## src/rtl/pll_chain_sequencer_pkg.sv

```systemverilog
// pll_chain_sequencer_pkg: state encoding and counter sizing shared by the PLL chain sequencer
package pll_chain_sequencer_pkg;
    typedef enum logic [2:0] {
        IDLE  = 3'd0,
        HOLD  = 3'd1,
        WAIT  = 3'd2,
        DONE  = 3'd3,
        ERROR = 3'd4
    } state_t;

    function automatic int cnt_width(input int hold, input int timeout);
        return $clog2(hold > timeout ? hold : timeout) + 1;
    endfunction
endpackage

```

## src/rtl/pll_chain_sequencer_lock_sync.sv

```systemverilog
// lock_sync: parameterized-width 2-flop synchronizer with synchronous clear
module lock_sync #(
    parameter int W = 1
) (
    input  logic         clk,
    input  logic         rst,
    input  logic [W-1:0] d,
    output logic [W-1:0] q
);
    logic [W-1:0] meta;

    always_ff @(posedge clk) begin
        if (rst) begin
            meta <= '0;
            q    <= '0;
        end else begin
            meta <= d;
            q    <= meta;
        end
    end
endmodule

```

## src/rtl/pll_chain_sequencer.sv

```systemverilog
// pll_chain_sequencer: releases chained PLL resets stage by stage, retries on timeout, re-sequences on lock loss.
// Define PLL_SEQ_LOCK_DEBOUNCE_EN to require LOCK_STABLE_CYCLES consecutive lock cycles before advancing.
module pll_chain_sequencer
    import pll_chain_sequencer_pkg::*;
#(
    parameter int PLL_NUM            = 3,
    parameter int RST_HOLD_CYCLES    = 8,
    parameter int LOCK_TIMEOUT       = 1024,
    parameter int MAX_RETRIES        = 3,
    parameter int LOCK_STABLE_CYCLES = 16
) (
    input  logic               clk,
    input  logic               RST,
    input  logic               START,
    input  logic [PLL_NUM-1:0] LOCKED_IN,
    output logic [PLL_NUM-1:0] PLL_RST,
    output logic               ALL_LOCKED,
    output logic               BUSY,
    output logic               FAIL,
    output logic [3:0]         FAIL_STAGE,
    output logic [3:0]         RETRY_CNT
);
    localparam int CW = cnt_width(RST_HOLD_CYCLES, LOCK_TIMEOUT);

    if (PLL_NUM < 1 || PLL_NUM > 16 || RST_HOLD_CYCLES < 1 || LOCK_STABLE_CYCLES < 1) begin : g_bad_params
        $error("pll_chain_sequencer: parameter out of range");
    end

    state_t             state, state_n;
    logic [3:0]         stage, stage_n, retry, retry_n, low_idx;
    logic [CW-1:0]      cnt, cnt_n;
    logic [PLL_NUM-1:0] lk, sel, prst_n;
    logic               fail_n, go_hold, any_low, lk_cur, lk_ok;

    lock_sync #(.W(PLL_NUM)) u_sync (.clk(clk), .rst(RST), .d(LOCKED_IN), .q(lk));

    assign sel    = PLL_NUM'(1) << stage;
    assign lk_cur = |(lk & sel);

    always_comb begin
        any_low = 1'b0;
        low_idx = '0;
        for (int i = PLL_NUM - 1; i >= 0; i--)
            if (!lk[i]) begin
                any_low = 1'b1;
                low_idx = 4'(i);
            end
    end

`ifdef PLL_SEQ_LOCK_DEBOUNCE_EN
    localparam int SW = $clog2(LOCK_STABLE_CYCLES) + 1;
    logic [SW-1:0] stab;
    always_ff @(posedge clk) begin
        if (RST || state != WAIT || !lk_cur) stab <= '0;
        else if (!(&stab)) stab <= stab + 1'b1;
    end
    assign lk_ok = lk_cur && (int'(stab) >= LOCK_STABLE_CYCLES - 1);
`else
    assign lk_ok = lk_cur;
`endif

    always_ff @(posedge clk) begin
        if (RST) begin
            state   <= IDLE;
            stage   <= '0;
            retry   <= '0;
            cnt     <= '0;
            FAIL    <= 1'b0;
            PLL_RST <= '1;
        end else begin
            state   <= state_n;
            stage   <= stage_n;
            retry   <= retry_n;
            cnt     <= cnt_n;
            FAIL    <= fail_n;
            PLL_RST <= prst_n;
        end
    end

    // Every HOLD entry re-asserts the entered stage and everything downstream of it.
    always_comb begin
        state_n = state;
        stage_n = stage;
        retry_n = retry;
        fail_n  = FAIL;
        prst_n  = PLL_RST;
        go_hold = 1'b0;
        cnt_n   = (&cnt) ? cnt : cnt + 1'b1;
        if ((state == HOLD || state == WAIT) && any_low && low_idx < stage) begin
            go_hold = 1'b1;
            stage_n = low_idx;
            retry_n = '0;
        end else begin
            case (state)
                IDLE, ERROR: if (START) begin
                    go_hold = 1'b1;
                    stage_n = '0;
                    retry_n = '0;
                end
                HOLD: if (cnt == CW'(RST_HOLD_CYCLES - 1)) begin
                    state_n = WAIT;
                    cnt_n   = '0;
                    prst_n  = PLL_RST & ~sel;
                end
                WAIT: if (lk_ok) begin
                    if (stage == 4'(PLL_NUM - 1)) state_n = DONE;
                    else begin
                        go_hold = 1'b1;
                        stage_n = stage + 1'b1;
                        retry_n = '0;
                    end
                end else if (cnt_n == CW'(LOCK_TIMEOUT)) begin
                    if (retry < 4'(MAX_RETRIES)) begin
                        go_hold = 1'b1;
                        retry_n = retry + 1'b1;
                    end else begin
                        state_n = ERROR;
                        fail_n  = 1'b1;
                        prst_n  = '1;
                    end
                end
                DONE: if (any_low) begin
                    go_hold = 1'b1;
                    stage_n = low_idx;
                    retry_n = '0;
                end
                default: begin
                    state_n = IDLE;
                    prst_n  = '1;
                end
            endcase
        end
        if (go_hold) begin
            state_n = HOLD;
            cnt_n   = '0;
            prst_n  = {PLL_NUM{1'b1}} << stage_n;
        end
    end

    always_comb begin
        ALL_LOCKED = state == DONE;
        BUSY       = state == HOLD || state == WAIT;
        FAIL_STAGE = stage;
        RETRY_CNT  = retry;
    end
endmodule

```

## config.mk

```make
export PLATFORM = ihp-sg13g2
export DESIGN_NAME = pll_chain_sequencer
export DESIGN_NICKNAME = d
export VERILOG_FILES = /design/src/rtl/pll_chain_sequencer_pkg.sv /design/src/rtl/pll_chain_sequencer_lock_sync.sv /design/src/rtl/pll_chain_sequencer.sv
export SDC_FILE = /design/constraint.sdc
export NUM_CORES = 1
export LEC_CHECK = 0
export ABC_CLOCK_PERIOD_IN_PS = 1400
export BUFFER_PORTS_ARGS = -buffer_cell sg13g2_buf_2
export CAP_MARGIN = 25
export CORE_MARGIN = 17
export CORE_UTILIZATION = 30
export CTS_CLUSTER_SIZE = 4
export DETAILED_ROUTE_END_ITERATION = 8
export GPL_TIMING_DRIVEN = 0
export PLACE_DENSITY = 0.51
export REMOVE_ABC_BUFFERS = 1
export SYNTH_ARGS = -nofsm -noshare
export SYNTH_HDL_FRONTEND = slang
export SYNTH_SLANG_ARGS = --single-unit
```

## constraint.sdc

```tcl
create_clock -name clk -period 1.4 [get_ports clk]
set_clock_uncertainty 0.15 [all_clocks]
set_input_delay 0.07 -clock clk [delete_from_list [all_inputs] [get_ports clk]]
set_output_delay 0.07 -clock clk [all_outputs]
set_load 0.05 [all_outputs]
```

# Word level (Yosys, flattened, before mapping)
# Index checks and enable logic that the tools add are counted.
[classes]
n_addsub = 3
mul = 0
div = 0
magnitude_cmp = 2
eq_ne = 24
shift = 2
n_mux = 46
bitwise_logic = 7
n_reduce_logical = 16
[op_table]
columns = ["op", "n"]
rows = [
  ["4-bit two-way mux", 13],
  ["11-bit two-way mux", 4],
  ["3-bit two-way mux", 11],
  ["4-bit case mux with 3 select lines", 2],
  ["6-bit AND reduction", 4],
  ["3-bit case mux with 3 select lines", 2],
  ["3-bit by 2-bit inequality test with 1-bit output (second input constant)", 5],
  ["1-bit two-way mux", 12],
  ["3-bit inequality test (second input constant)", 4],
  ["11-bit by 1-bit adder with 11-bit output (second input constant)", 1],
  ["11-bit equality test (second input constant)", 1],
  ["11-bit by 3-bit equality test with 1-bit output (second input constant)", 1],
  ["11-bit AND reduction", 1],
  ["4-bit by 1-bit adder with 4-bit output (second input constant)", 2],
  ["4-bit by 3-bit inequality test with 1-bit output (second input constant)", 2],
  ["3-bit bitwise AND", 2],
  ["3-bit by 2-bit equality test with 1-bit output (second input constant)", 2],
  ["2-bit by 1-bit inequality test with 1-bit output (second input constant)", 3],
  ["2-bit OR reduction", 3],
  ["3-bit OR reduction", 2],
  ["5-bit AND reduction", 1],
  ["4-bit by 2-bit equality test with 1-bit output (second input constant)", 1],
  ["4-bit by 2-bit less-than comparator with 1-bit output (second input constant)", 1],
  ["4-bit less-than comparator", 1],
  ["14 further kinds", 19],
]
[word_totals]
reg_bits = 32
latchBits = 0
mem_bits_rw = 0
rom_bits = 0
out_inout_bits = 14
elab_cells = 109
n_memories = 0

# Logic depth before layout (Yosys ltp)
# Gate-level depths: netlist of run 1.
[logic_depth]
ltp_word = 9
mapped_depth = 10
ltp_nobuf = 8

# Hierarchy
# A second synthesis of run 1 with hierarchy kept.
[hier_totals]
hier_cells = 216
hier_area_um2 = 3387.3
[by_module_without_submodules]
columns = ["module", "instances", "cells_per_inst", "area_per_inst_um2", "seq_area_each_um2"]
rows = [
  ["pll_chain_sequencer", 1, 203, 3031.7, 1273.7],
  ["lock_sync", 1, 13, 355.6, 293.9],
]

# Worst setup path after synthesis of run 1
# Ideal clock, no wire load.
[synth_timing]
path_kind = "reg-to-reg"
from = "register stage[0], in the netlist FAIL_STAGE[0]"
to = "register state[1]"
setup_time_ns = 0.120
t_arrival_ns = 1.364
required_ns = 1.130
setup_slack_ns = -0.234
stages_incl_launch_ff = 10
path_cell_list = "dfrbpq_1 > buf_4 > mux2_1 > nand4_1 > and3_1 > and3_1 > buf_4 > nand2_2 > or4_1 > nand3_1"
[synth_via]
elab_chain_cells = 7
elab_cells_between_ends = 18
[synth_rtl]
columns = ["item", "line_no", "text"]
rows = [
  ["start: declaration", "pll_chain_sequencer.sv:30", "logic [3:0] stage, stage_n, retry, retry_n, low_idx;"],
  ["start signal: assignment", "pll_chain_sequencer.sv:72", "stage <= stage_n;"],
  ["1-bit by 4-bit << shifter with 3-bit output", "pll_chain_sequencer.sv:37", "assign sel = PLL_NUM'(1) << stage;"],
  ["3-bit bitwise AND", "pll_chain_sequencer.sv:38", "assign lk_cur = |(lk & sel);"],
  ["3-bit OR reduction", "pll_chain_sequencer.sv:38", ""],
  ["1-bit two-way mux", "pll_chain_sequencer.sv:105", "WAIT: if (lk_ok) begin"],
  ["1-bit case mux with 3 select lines", "pll_chain_sequencer.sv:94", "case (state)"],
  ["1-bit two-way mux", "pll_chain_sequencer.sv:89", "if ((state == HOLD || state == WAIT) && any_low && low_idx < stage) begin"],
  ["2-bit OR reduction (no line)", "-", ""],
  ["end signal: assignment", "pll_chain_sequencer.sv:71", "state <= state_n;"],
  ["end: declaration", "pll_chain_sequencer.sv:29", "state_t state, state_n;"],
]
# Several ways; a longest one is shown, not always the timed one.
# A chain may end at the register's enable or synchronous reset.

# Worst setup path after layout of run 1
[layout_timing]
from = "register u_sync.q[0]"
to = "register state[1]"
[layout_via]
elab_chain_cells = 6
elab_cells_between_ends = 19
[layout_rtl]
columns = ["item", "line_no", "text"]
rows = [
  ["start: declaration", "pll_chain_sequencer_lock_sync.sv:8", "output logic [W-1:0] q"],
  ["start signal: assignment", "pll_chain_sequencer_lock_sync.sv:18", "q <= meta;"],
  ["3-bit bitwise AND", "pll_chain_sequencer.sv:38", ""],
  ["3-bit OR reduction", "pll_chain_sequencer.sv:38", ""],
  ["1-bit two-way mux", "pll_chain_sequencer.sv:105", ""],
  ["1-bit case mux with 3 select lines", "pll_chain_sequencer.sv:94", ""],
  ["1-bit two-way mux", "pll_chain_sequencer.sv:89", ""],
  ["2-bit OR reduction (no line)", "-", ""],
]
# Several ways; a longest one is shown, not always the timed one.

==> results of run 1 <==
## cell families (layout without fill, tap and decap cells)
group,after synthesis,in the layout,synth area share
compound gates,51,51,0.139
xor+xnor,7,7,0.0286
buf+inv,16,118,0.0455
flops,32,32,0.442
mux,4,4,0.0204
other cells,1,32,0.00204
simple gates,116,116,0.322
## layout make-up
type                            instances  area (um^2)  area share
Timing Repair Buffer                  101         1030       0.208
Multi-Input combinational cell        178         1920       0.388
Clock buffer                            9          131      0.0264
Tie cell                               32          232      0.0469
Sequential cell                        32         1590       0.321
Inverter                                8         45.4     0.00915
## synth_stat cells, types with 4 or more instances
cell      instances  area, um^2
and2_1            9        81.6
dfrbpq_1         32        1570
xnor2_1           4        58.1
nand3_1           8        72.6
nand4_1          11         120
mux2_1            4        72.6
nand2_1          20         145
nor2_1           11        79.8
o21ai_1          16         145
nand2b_1          9        81.6
nor2b_1          10        90.7
and3_1            9         114
nor4_1            5        54.4
a21oi_1          26         236
inv_1             7        38.1
## through the flow
step	cells	setup WS [ns]
floorplan	250	-0.259
global placement	269	-0.507
detailed placement	281	-0.573
CTS	342	-0.186
global route	360	-0.387
finish	360	-0.272
## worst max path at each step
stage	from	cells after the start	end	slack, ns
after CTS	cnt[7]	9	PLL_RST[2]	-0.19
after global routing	cnt[4]	10	PLL_RST[2]	-0.39
after detailed placement	state[1]	10	cnt[3]	-0.57
after global placement	FAIL_STAGE[1]	7	state[1]	-0.51
after floorplan	FAIL_STAGE[0]	7	state[1]	-0.26
final	u_sync.q[0]	10	state[1]	-0.27
## timing repair
action,CTS,global route
pin swaps,23,15
gates resized for setup,47,24
setup buffers,52,22
hold buffers,4,0
setup endpoints to repair,25,25
endpoints found under the hold margin,4,0
## flip-flops by register name, summed over array words and instances (netlist names)
signal,flops
FAIL,1
RETRY_CNT,4
u_sync.q,3
FAIL_STAGE,4
PLL_RST,3
u_sync.meta,3
cnt,11
state,3
## metal layers
layer	global-route usage	up-vias	wire length (um)
Metal1	-	1074	-
Metal2	0.130	896	3910
Metal3	0.0868	74	3480
Metal4	0.000912	0	367
Metal5	0	-	0
## worst max-delay path, stage by stage (launching register included)
cell	delay [ns]
dfrbpq_2	0.20
buf_8	0.08
nand3_1	0.13
buf_1	0.11
a22oi_1	0.10
nand3b_1	0.12
and3_2	0.19
buf_2	0.09
nand2_2	0.10
or4_1	0.24
nand3_1	0.05
## report_power, final
part | total [mW] | internal, mW | switching [mW]
logic | 0.173 | 0.0877 | 0.0854
clock network | 0.446 | 0.235 | 0.211
registers | 1.26 | 1.25 | 0.00757
total | 1.88 | 1.57 | 0.304
==> impl_results.md, run 1 <==
- Antenna Nets Post-Route: 0
- Level count of the clock H-tree: 3
- Commonest non-fill, non-tap cell in the layout: buf_1
- Worst Slack Setup Final: -0.272 ns
- Fillers: between 700 and 800
- Setup violations, final: 24
- Failing checks: negative setup slack
- Reg-to-Reg Start: u_sync.q[0]
- Slew @ Worst Pin: approximately 0.26 ns
- Initial DRC count: 119
- Sequential share of the synthesized area: 0.442
- Global-route wire length before repair: roughly 12000 um
- Vias in the first global route: roughly 2000
- Total track usage: 0.0531
- Vias per std cell: about 5.7
- Commonest non-fill, non-tap cells in the layout: buf_1, tiehi, buf_2
- Final core utilization: 0.432
- Core area: ~11000 um^2
- CTS sink count: 32
- Hold worst-path end: u_sync.q[1]
- RR Endpoint: state[1]
- Mapped cell area: between 3000 and 4000 um^2
- Leak pwr: about 430 nW
- Nets: roughly 370
- Pins Over Slew Limit: 0
- Tot Pwr: approximately 1.9 mW
- Outcome: finished with violations
- I/O pin total: 20
- Mapped Avg Cell Area: roughly 16 um^2
- Vias: 2044
- DRC: 0
- Yosys cell types: 39
- Hold Startpoint: u_sync.meta[1]
- Post-Layout Inst Area: slightly below 5000 um^2
- Syn Inst Count: roughly 230
- RSZ-0062 raised after global routing: yes
- Max-fanout violation count: 0
- Yosys warns: 1
- Max VDD drop: roughly 3200 uV
- CTS Buf Count: 9
- Clock slew at reported path FFs: ~0.04 ns
- Area growth, synth to finish: 39.6%
- First drt pass iteration count: 4
- Placer congestion estimate: roughly 0.45
- Placed inst area: a little under 4000 um^2
- Initial antenna violation count: 0
- Congestion Overflow GR: 0
- Hpwl dp: 5130 um
- Clk root buf: buf_4
- Tmin final: between 1.5 and 2 ns
- Final Hold Viols: 0
- Setup CP Type: register to register
- Largest net degree at the start of global routing: 9
- Die Area: ~20000 um^2
- CTS max path bufs: 2
- Req. time, crit path: around 1.4 ns
- Pwr/cell area: 378 nW/um^2
- Initial Util: 0.309
- Die height: roughly 140 um
- Worst Hold Depth: 1
- Worst Path Max Fanout: 5
- CTS tree: done
- Reg2Reg Depth: 10
- MaxCap Viol Count: 0
- Final setup TNS: -4.62 ns
- CP arrival: between 1.5 and 2 ns
- WHS: 0.100 ns
- CP startpoint kind: register
- Yosys reg bits: 32
- Clock latency on the worst-skew pair: about 0.22 ns
- R2r setup slk: -0.27 ns
- Fmax: roughly 600 MHz
- Share of cells above drive strength 1: 0.267
- Antenna fix cells: 0
- Row count: 28
- Final WL: approximately 7800 um
- Hold Path Class: register to register
- Tap cells: 0
- Avg WL per Cell: 21.5 um
- Relative slew slack: 0.896
- Post-route clock period utilization: 1.19
- Predominant post-synthesis flop cell: dfrbpq_1
- Crit path capture type: register
- Die width: 143 um
- I/O Buffers: 19
Power figures use the tool's default switching activity.
==> run 2: changes to the inputs <==
--- a/config.mk
+++ b/config.mk
@@ -6,14 +6,15 @@
 export NUM_CORES = 1
 export LEC_CHECK = 0
 export ABC_CLOCK_PERIOD_IN_PS = 1400
-export BUFFER_PORTS_ARGS = -buffer_cell sg13g2_buf_2
 export CAP_MARGIN = 25
 export CORE_MARGIN = 17
 export CORE_UTILIZATION = 30
 export CTS_CLUSTER_SIZE = 4
 export DETAILED_ROUTE_END_ITERATION = 8
+export DONT_BUFFER_PORTS = 1
 export GPL_TIMING_DRIVEN = 0
-export PLACE_DENSITY = 0.51
+export MAX_ROUTING_LAYER = Metal4
+export PLACE_DENSITY = 0.49
 export REMOVE_ABC_BUFFERS = 1
 export SYNTH_ARGS = -nofsm -noshare
 export SYNTH_HDL_FRONTEND = slang
==> impl_results.md, run 2 (synthesized netlist as in run 1, its figures left out) <==
- Clk root buf: buf_4
- CTS tree: done
- Reg with most FFs: cnt
- Outcome: finished with violations
- Slew @ Worst Pin: 0.269 ns (+0.00803 ns)
- Clock power share: 0.241 (+0.003)
- Level count of the clock H-tree: 3 (unchanged)
- Hold Path Class: input port to register
- Dpl ws: -0.640 ns (-0.0670 ns)
- Failing checks: negative setup slack
- Leak pwr: 439 nW (+1.7%)
- Share of cells above drive strength 1: 0.256 (-0.0108)
- Relative slew slack: 0.893 (-0.00320)
- MaxCap Viol Count: 0 (unchanged)
- Setup violations, final: 24 (unchanged)
- Worst Path Max Fanout: 6 (+1)
- Pwr/cell area: 386 nW/um^2 (+2.0%)
- Hpwl dp: 5090 um (-0.66%)
- Gate power share: 0.086 (-0.006)
- Die height: 143 um (unchanged)
- CTS Buf Count: 9 (unchanged)
- Global-route wire length before repair: 12600 um (+3.7%)
- Antenna fix cells: 0 (unchanged)
- Pins Over Slew Limit: 0 (unchanged)
- Fillers: 722 (-1.6%)
- Commonest non-fill, non-tap cell in the layout: buf_1
- Max-fanout violation count: 0 (unchanged)
- Core area: 11500 um^2 (unchanged)
- Nets: 348 (-5.4%)
- Fmax: 616 MHz (+3.0%)
- CP cell instances: or3_2, or2_2, nand4_1, buf_2, and3_2, nand2_2, buf_8, or4_1, nand3_1
- Antenna Nets Post-Route: 0 (unchanged)
- Initial DRC count: 151 (+27%)
- P_int: 1.57 mW (-0.29%)
- Die width: 143 um (unchanged)
- Vias: 1981 (-3.1%)
- Largest net degree at the start of global routing: 9 (unchanged)
- Final core utilization: 0.422 (-0.00917)
- Final WL: 7880 um (+1.6%)
- Net load switching power: 0.306 mW (+0.57%)
- Total track usage: 0.0783 (+0.0252)
- CP arrival: 1.57 ns (-0.05 ns)
- Tmin final: 1.62 ns (-0.0492 ns)
- Max FFs per register: 11 (unchanged)
- Avg WL per Cell: 23.2 um (+7.5%)
- Tap cells: 0 (unchanged)
- Initial antenna violation count: 0 (unchanged)
- Critical path's slowest cell: dfrbpq_2
- Max VDD drop: 5010 uV (+55%)
- I/O Buffers: 0 (-19)
- CP startpoint kind: register
- Placer congestion estimate: 0.566 (+24%)
- Congestion Overflow GR: 0 (unchanged)
- Final Hold Viols: 0 (unchanged)
- CTS sink count: 32 (unchanged)
- I/O pin total: 20 (unchanged)
- Initial Util: 0.309 (unchanged)
- RSZ-0062 raised after global routing: yes
- Req. time, crit path: 1.35 ns (about the same)
- Clock latency on the worst-skew pair: 0.22 ns (about the same)
- Worst Slack Setup Final: -0.223 ns (+0.0492 ns)
- Tot Pwr: 1.87 mW (-0.15%)
- Row count: 28 (unchanged)
- Die Area: 20400 um^2 (unchanged)
- Clock slew at reported path FFs: 0.04 ns (about the same)
- Crit path capture type: register
- Setup CP Type: register to register
- Seq pwr share: 0.673 (+0.003)
- Post-route clock period utilization: 1.16 (-0.0351)
- Vias in the first global route: 2018 (-1.2%)
- Max stage delay on crit path: 0.27 ns (+0.03 ns)
- Net Sw Frac: 0.163 (+0.00117)
- Area growth, synth to finish: 36.6%
- CTS max path bufs: 2 (unchanged)
- Commonest non-fill, non-tap cells in the layout: buf_1, tiehi, dfrbpq_2
- First drt pass iteration count: 4 (unchanged)
- DRC: 0 (unchanged)
- Vias per std cell: 5.83 (+2.6%)
[run 2: final timing paths]
path,start,to,slack (ns),cells after the start
hold / removal,RST,FAIL_STAGE[3],0.02,4
hold reg to reg,cnt[9],cnt[9],0.19,2
setup reg to reg,FAIL_STAGE[3],state[1],-0.22,9
setup / recovery,FAIL_STAGE[3],state[1],-0.22,9
[run 2: what timing repair did]
item	4_1_cts	5_1_grt
resized for setup	56	32
setup buffers	54	17
hold endpoints to repair	15	0
hold buffers	9	0
pin swaps	22	29
endpoints found under the setup margin	26	26
[run 2: final cells by class]
type                       instances  area [um^2]  area share
tie                               32          232      0.0479
clock buffer                       9          131      0.0269
sequential                        32         1600       0.330
timing repair buffer              81          876       0.181
inverter                           8         56.2      0.0116
multi-input combinational        178         1950       0.403
[run 2: worst max-delay path, delay by kind of cell, from the launching register on]
kind                   cells  cell delay (ns)
buffers and inverters      2             0.19
DFF                        1             0.27
and+or+nand+nor            7             0.88
[run 2: power by group through the flow]
stage | combinational, mW | clock (mW) | sequential [mW]
4_1_cts | 0.145 | 0.474 | 1.26
2_1_floorplan | 0.0626 | 0 | 1.27
5_1_grt | 0.175 | 0.515 | 1.26
3_5_place_dp | 0.0853 | 0 | 1.27
6_report | 0.161 | 0.451 | 1.26
3_3_place_gp | 0.0763 | 0 | 1.28
[run 2: through the flow]
| step | instance area (um^2) | hold WS (ns) | setup TNS, ns | cells |
|---|---|---|---|---|
| 2_1_floorplan | 3660 | -0.0273 | -2.10 | 250 |
| 3_3_place_gp | 3660 | -0.0181 | -11.37 | 250 |
| 3_5_place_dp | 3730 | -0.0173 | -11.20 | 260 |
| 4_1_cts | 4640 | 0.000731 | -2.81 | 331 |
| 5_1_grt | 4850 | 0.0174 | -5.29 | 340 |
| 6_report | 4850 | 0.0196 | -3.29 | 340 |
[run 2: layer usage]
layer   wire (um)  track usage  up-vias
Metal1          -            -     1032
Metal2       3940        0.136      901
Metal3       3650       0.0942       48
Metal4        291            0        0
Metal5          0            -        -
==> run 3: changes to the inputs <==
--- a/config.mk
+++ b/config.mk
@@ -15,6 +15,7 @@
 export GPL_TIMING_DRIVEN = 0
 export MAX_ROUTING_LAYER = Metal4
 export PLACE_DENSITY = 0.49
+export RECOVER_POWER = 50
 export REMOVE_ABC_BUFFERS = 1
 export SYNTH_ARGS = -nofsm -noshare
 export SYNTH_HDL_FRONTEND = slang
==> impl_results.md, run 3 (synthesized netlist as in run 1, its figures left out) <==
- Fmax: 616 MHz (about the same)
- Max stage delay on crit path: 0.30 ns (+0.03 ns)
- Final core utilization: 0.422 (about the same)
- Final WL: 7870 um (-0.10%)
- Metal3 Use GR: 0.0942 (unchanged)
- RR Endpoint: PLL_RST[2]
- Area growth, synth to finish: 36.5% (about the same)
- Final Hold Viols: 0 (unchanged)
- Level count of the clock H-tree: 3 (unchanged)
- Fillers: 724 (+0.28%)
- Pwr/cell area: 386 nW/um^2 (about the same)
- Largest net degree at the start of global routing: 9 (unchanged)
- First drt pass iteration count: 4 (unchanged)
- CTS sink count: 32 (unchanged)
- Relative slew slack: 0.893 (unchanged)
- Commonest non-fill, non-tap cell in the layout: buf_1
- Post-Layout Inst Area: 4850 um^2 (about the same)
- Die width: 143 um (unchanged)
- Share of cells above drive strength 1: 0.250 (-0.00588)
- CP arrival: 1.55 ns (-0.02 ns)
- Grt Metal2 use: 0.136 (unchanged)
- Initial DRC count: 151 (unchanged)
- Tmin final: 1.62 ns (-0.000543 ns)
- Max FFs per register: 11 (unchanged)
- Vias in the first global route: 2018 (unchanged)
- CTS max path bufs: 2 (unchanged)
- Commonest non-fill, non-tap cells in the layout: buf_1, tiehi, nand2_1
- Cell family with most CP delay: compound AO/OA/AOI/OAI gates
- R2r setup slk: -0.22 ns (about the same)
- Vias per std cell: 5.81 (-0.30%)
- Reg-to-Reg Start: RETRY_CNT[3]
- Clock slew at reported path FFs: 0.04 ns (about the same)
- CTS tree: done
- Die height: 143 um (unchanged)
- Setup violations, final: 24 (unchanged)
- RSZ-0062 raised after global routing: yes
- Dpl ws: -0.640 ns (unchanged)
- Clk root buf: buf_4
- Area of the multi-input gates: 1950 um^2 (unchanged)
- Congestion Overflow GR: 0 (unchanged)
- Vias: 1975 (-0.30%)
- Placed inst area: 3730 um^2 (unchanged)
- Dpl cells: 260 (unchanged)
- Initial antenna violation count: 0 (unchanged)
- Hold Startpoint: RST
- MaxCap Viol Count: 0 (unchanged)
- Global-route wire length before repair: 12600 um (unchanged)
- Max-fanout violation count: 0 (unchanged)
- Failing checks: negative setup slack
- Tot Pwr: 1.87 mW (about the same)
- Worst Path Max Fanout: 3 (-3)
- Hpwl dp: 5090 um (unchanged)
- Leak pwr: 438 nW (about the same)
- Pins Over Slew Limit: 0 (unchanged)
- Setup CP Type: register to register
- Initial Util: 0.309 (unchanged)
- Critical path's slowest cell: dfrbpq_1
- Clock latency on the worst-skew pair: 0.22 ns (about the same)
- Antenna fix cells: 0 (unchanged)
- Core area: 11500 um^2 (unchanged)
- Die Area: 20400 um^2 (unchanged)
- I/O pin total: 20 (unchanged)
- Crit path capture type: register
- Outcome: finished with violations
- Final setup TNS: -3.29 ns (-0.000270 ns)
- Metal4 usage: 0 (unchanged)
- Hold worst-path end: FAIL_STAGE[3]
- CTS Buf Count: 9 (unchanged)
- DRC: 0 (unchanged)
- WHS: 0.0210 ns (+0.00142 ns)
- Hold Path Class: input port to register
- Tap cells: 0 (unchanged)
- Max VDD drop: 5010 uV (about the same)
- Req. time, crit path: 1.32 ns (-0.03 ns)
- Post-route clock period utilization: 1.16 (about the same)
- CP startpoint kind: register
- Avg WL per Cell: 23.1 um (-0.10%)
- Nets: 348 (unchanged)
- Post-Layout Cell Count: 340 (unchanged)
- Slew @ Worst Pin: 0.269 ns (unchanged)
- Placer congestion estimate: 0.566 (unchanged)
- Storage element area: 1600 um^2 (-0.23%)
- GRT busiest layer: Metal2
- Reg with most FFs: cnt
- I/O Buffers: 0 (unchanged)
- Worst Hold Depth: 4 (unchanged)
- Row count: 28 (unchanged)
- Antenna Nets Post-Route: 0 (unchanged)
- WP buf/inv: 1 (-1)
- Reg2Reg Depth: 8 (-1)
- CP cell instances: or2_2, a21oi_2, nand4_1, buf_2, a22oi_1, o21ai_1, o21ai_1, nand4_1
- Total track usage: 0.0783 (unchanged)
- Worst Slack Setup Final: -0.223 ns (+0.000543 ns)
[run 3: cell types whose count changed in the layout (fill, tap and decap cells not counted)]
| cell | delta |
|---|---|
| dfrbpq_1 | +2 |
| dfrbpq_2 | -2 |
[run 3: how the worst max path moves through the flow]
stage                             start    endpoint  slack, ns  cells past startpoint
after floorplan           FAIL_STAGE[0]    state[1]      -0.26                      7
after global placement    FAIL_STAGE[1]    state[1]      -0.69                      7
after detailed placement       state[1]    state[1]      -0.64                     10
after CTS                        cnt[7]  PLL_RST[2]      -0.20                      7
after global routing             cnt[6]  PLL_RST[0]      -0.31                     10
final                      RETRY_CNT[3]  PLL_RST[2]      -0.22                      8
[run 3: power breakdown]
group	total [mW]	switching, mW	internal [mW]
Clock	0.450	0.215	0.235
Combinational	0.161	0.0781	0.0827
Sequential	1.26	0.0120	1.25
Total	1.87	0.305	1.57
[run 3: tightest hold or removal path, stage by stage]
cell and delay, ns:
inv_1 0.05, and4_1 0.10, buf_2 0.08, and2_1 0.07
[run 3: final cells by class]
class,count,area share
Sequential cell,32,0.329
Timing Repair Buffer,81,0.181
Tie cell,32,0.0479
Clock buffer,9,0.0270
Inverter,8,0.0116
Multi-Input combinational cell,178,0.403
[run 3: what timing repair did]
item	CTS	global route
resized for setup	56	32
endpoints found under the setup margin	26	26
setup buffers	54	17
hold buffers	9	0
endpoints found under the hold margin	15	0
pin swaps	22	29
[run 3: metal layers]
metal	share of wire	routed length, um	vias to the layer above
Metal1	-	-	1031
Metal2	0.50	3950	897
Metal3	0.46	3640	47
Metal4	0.036	280	0
Metal5	0	0	-
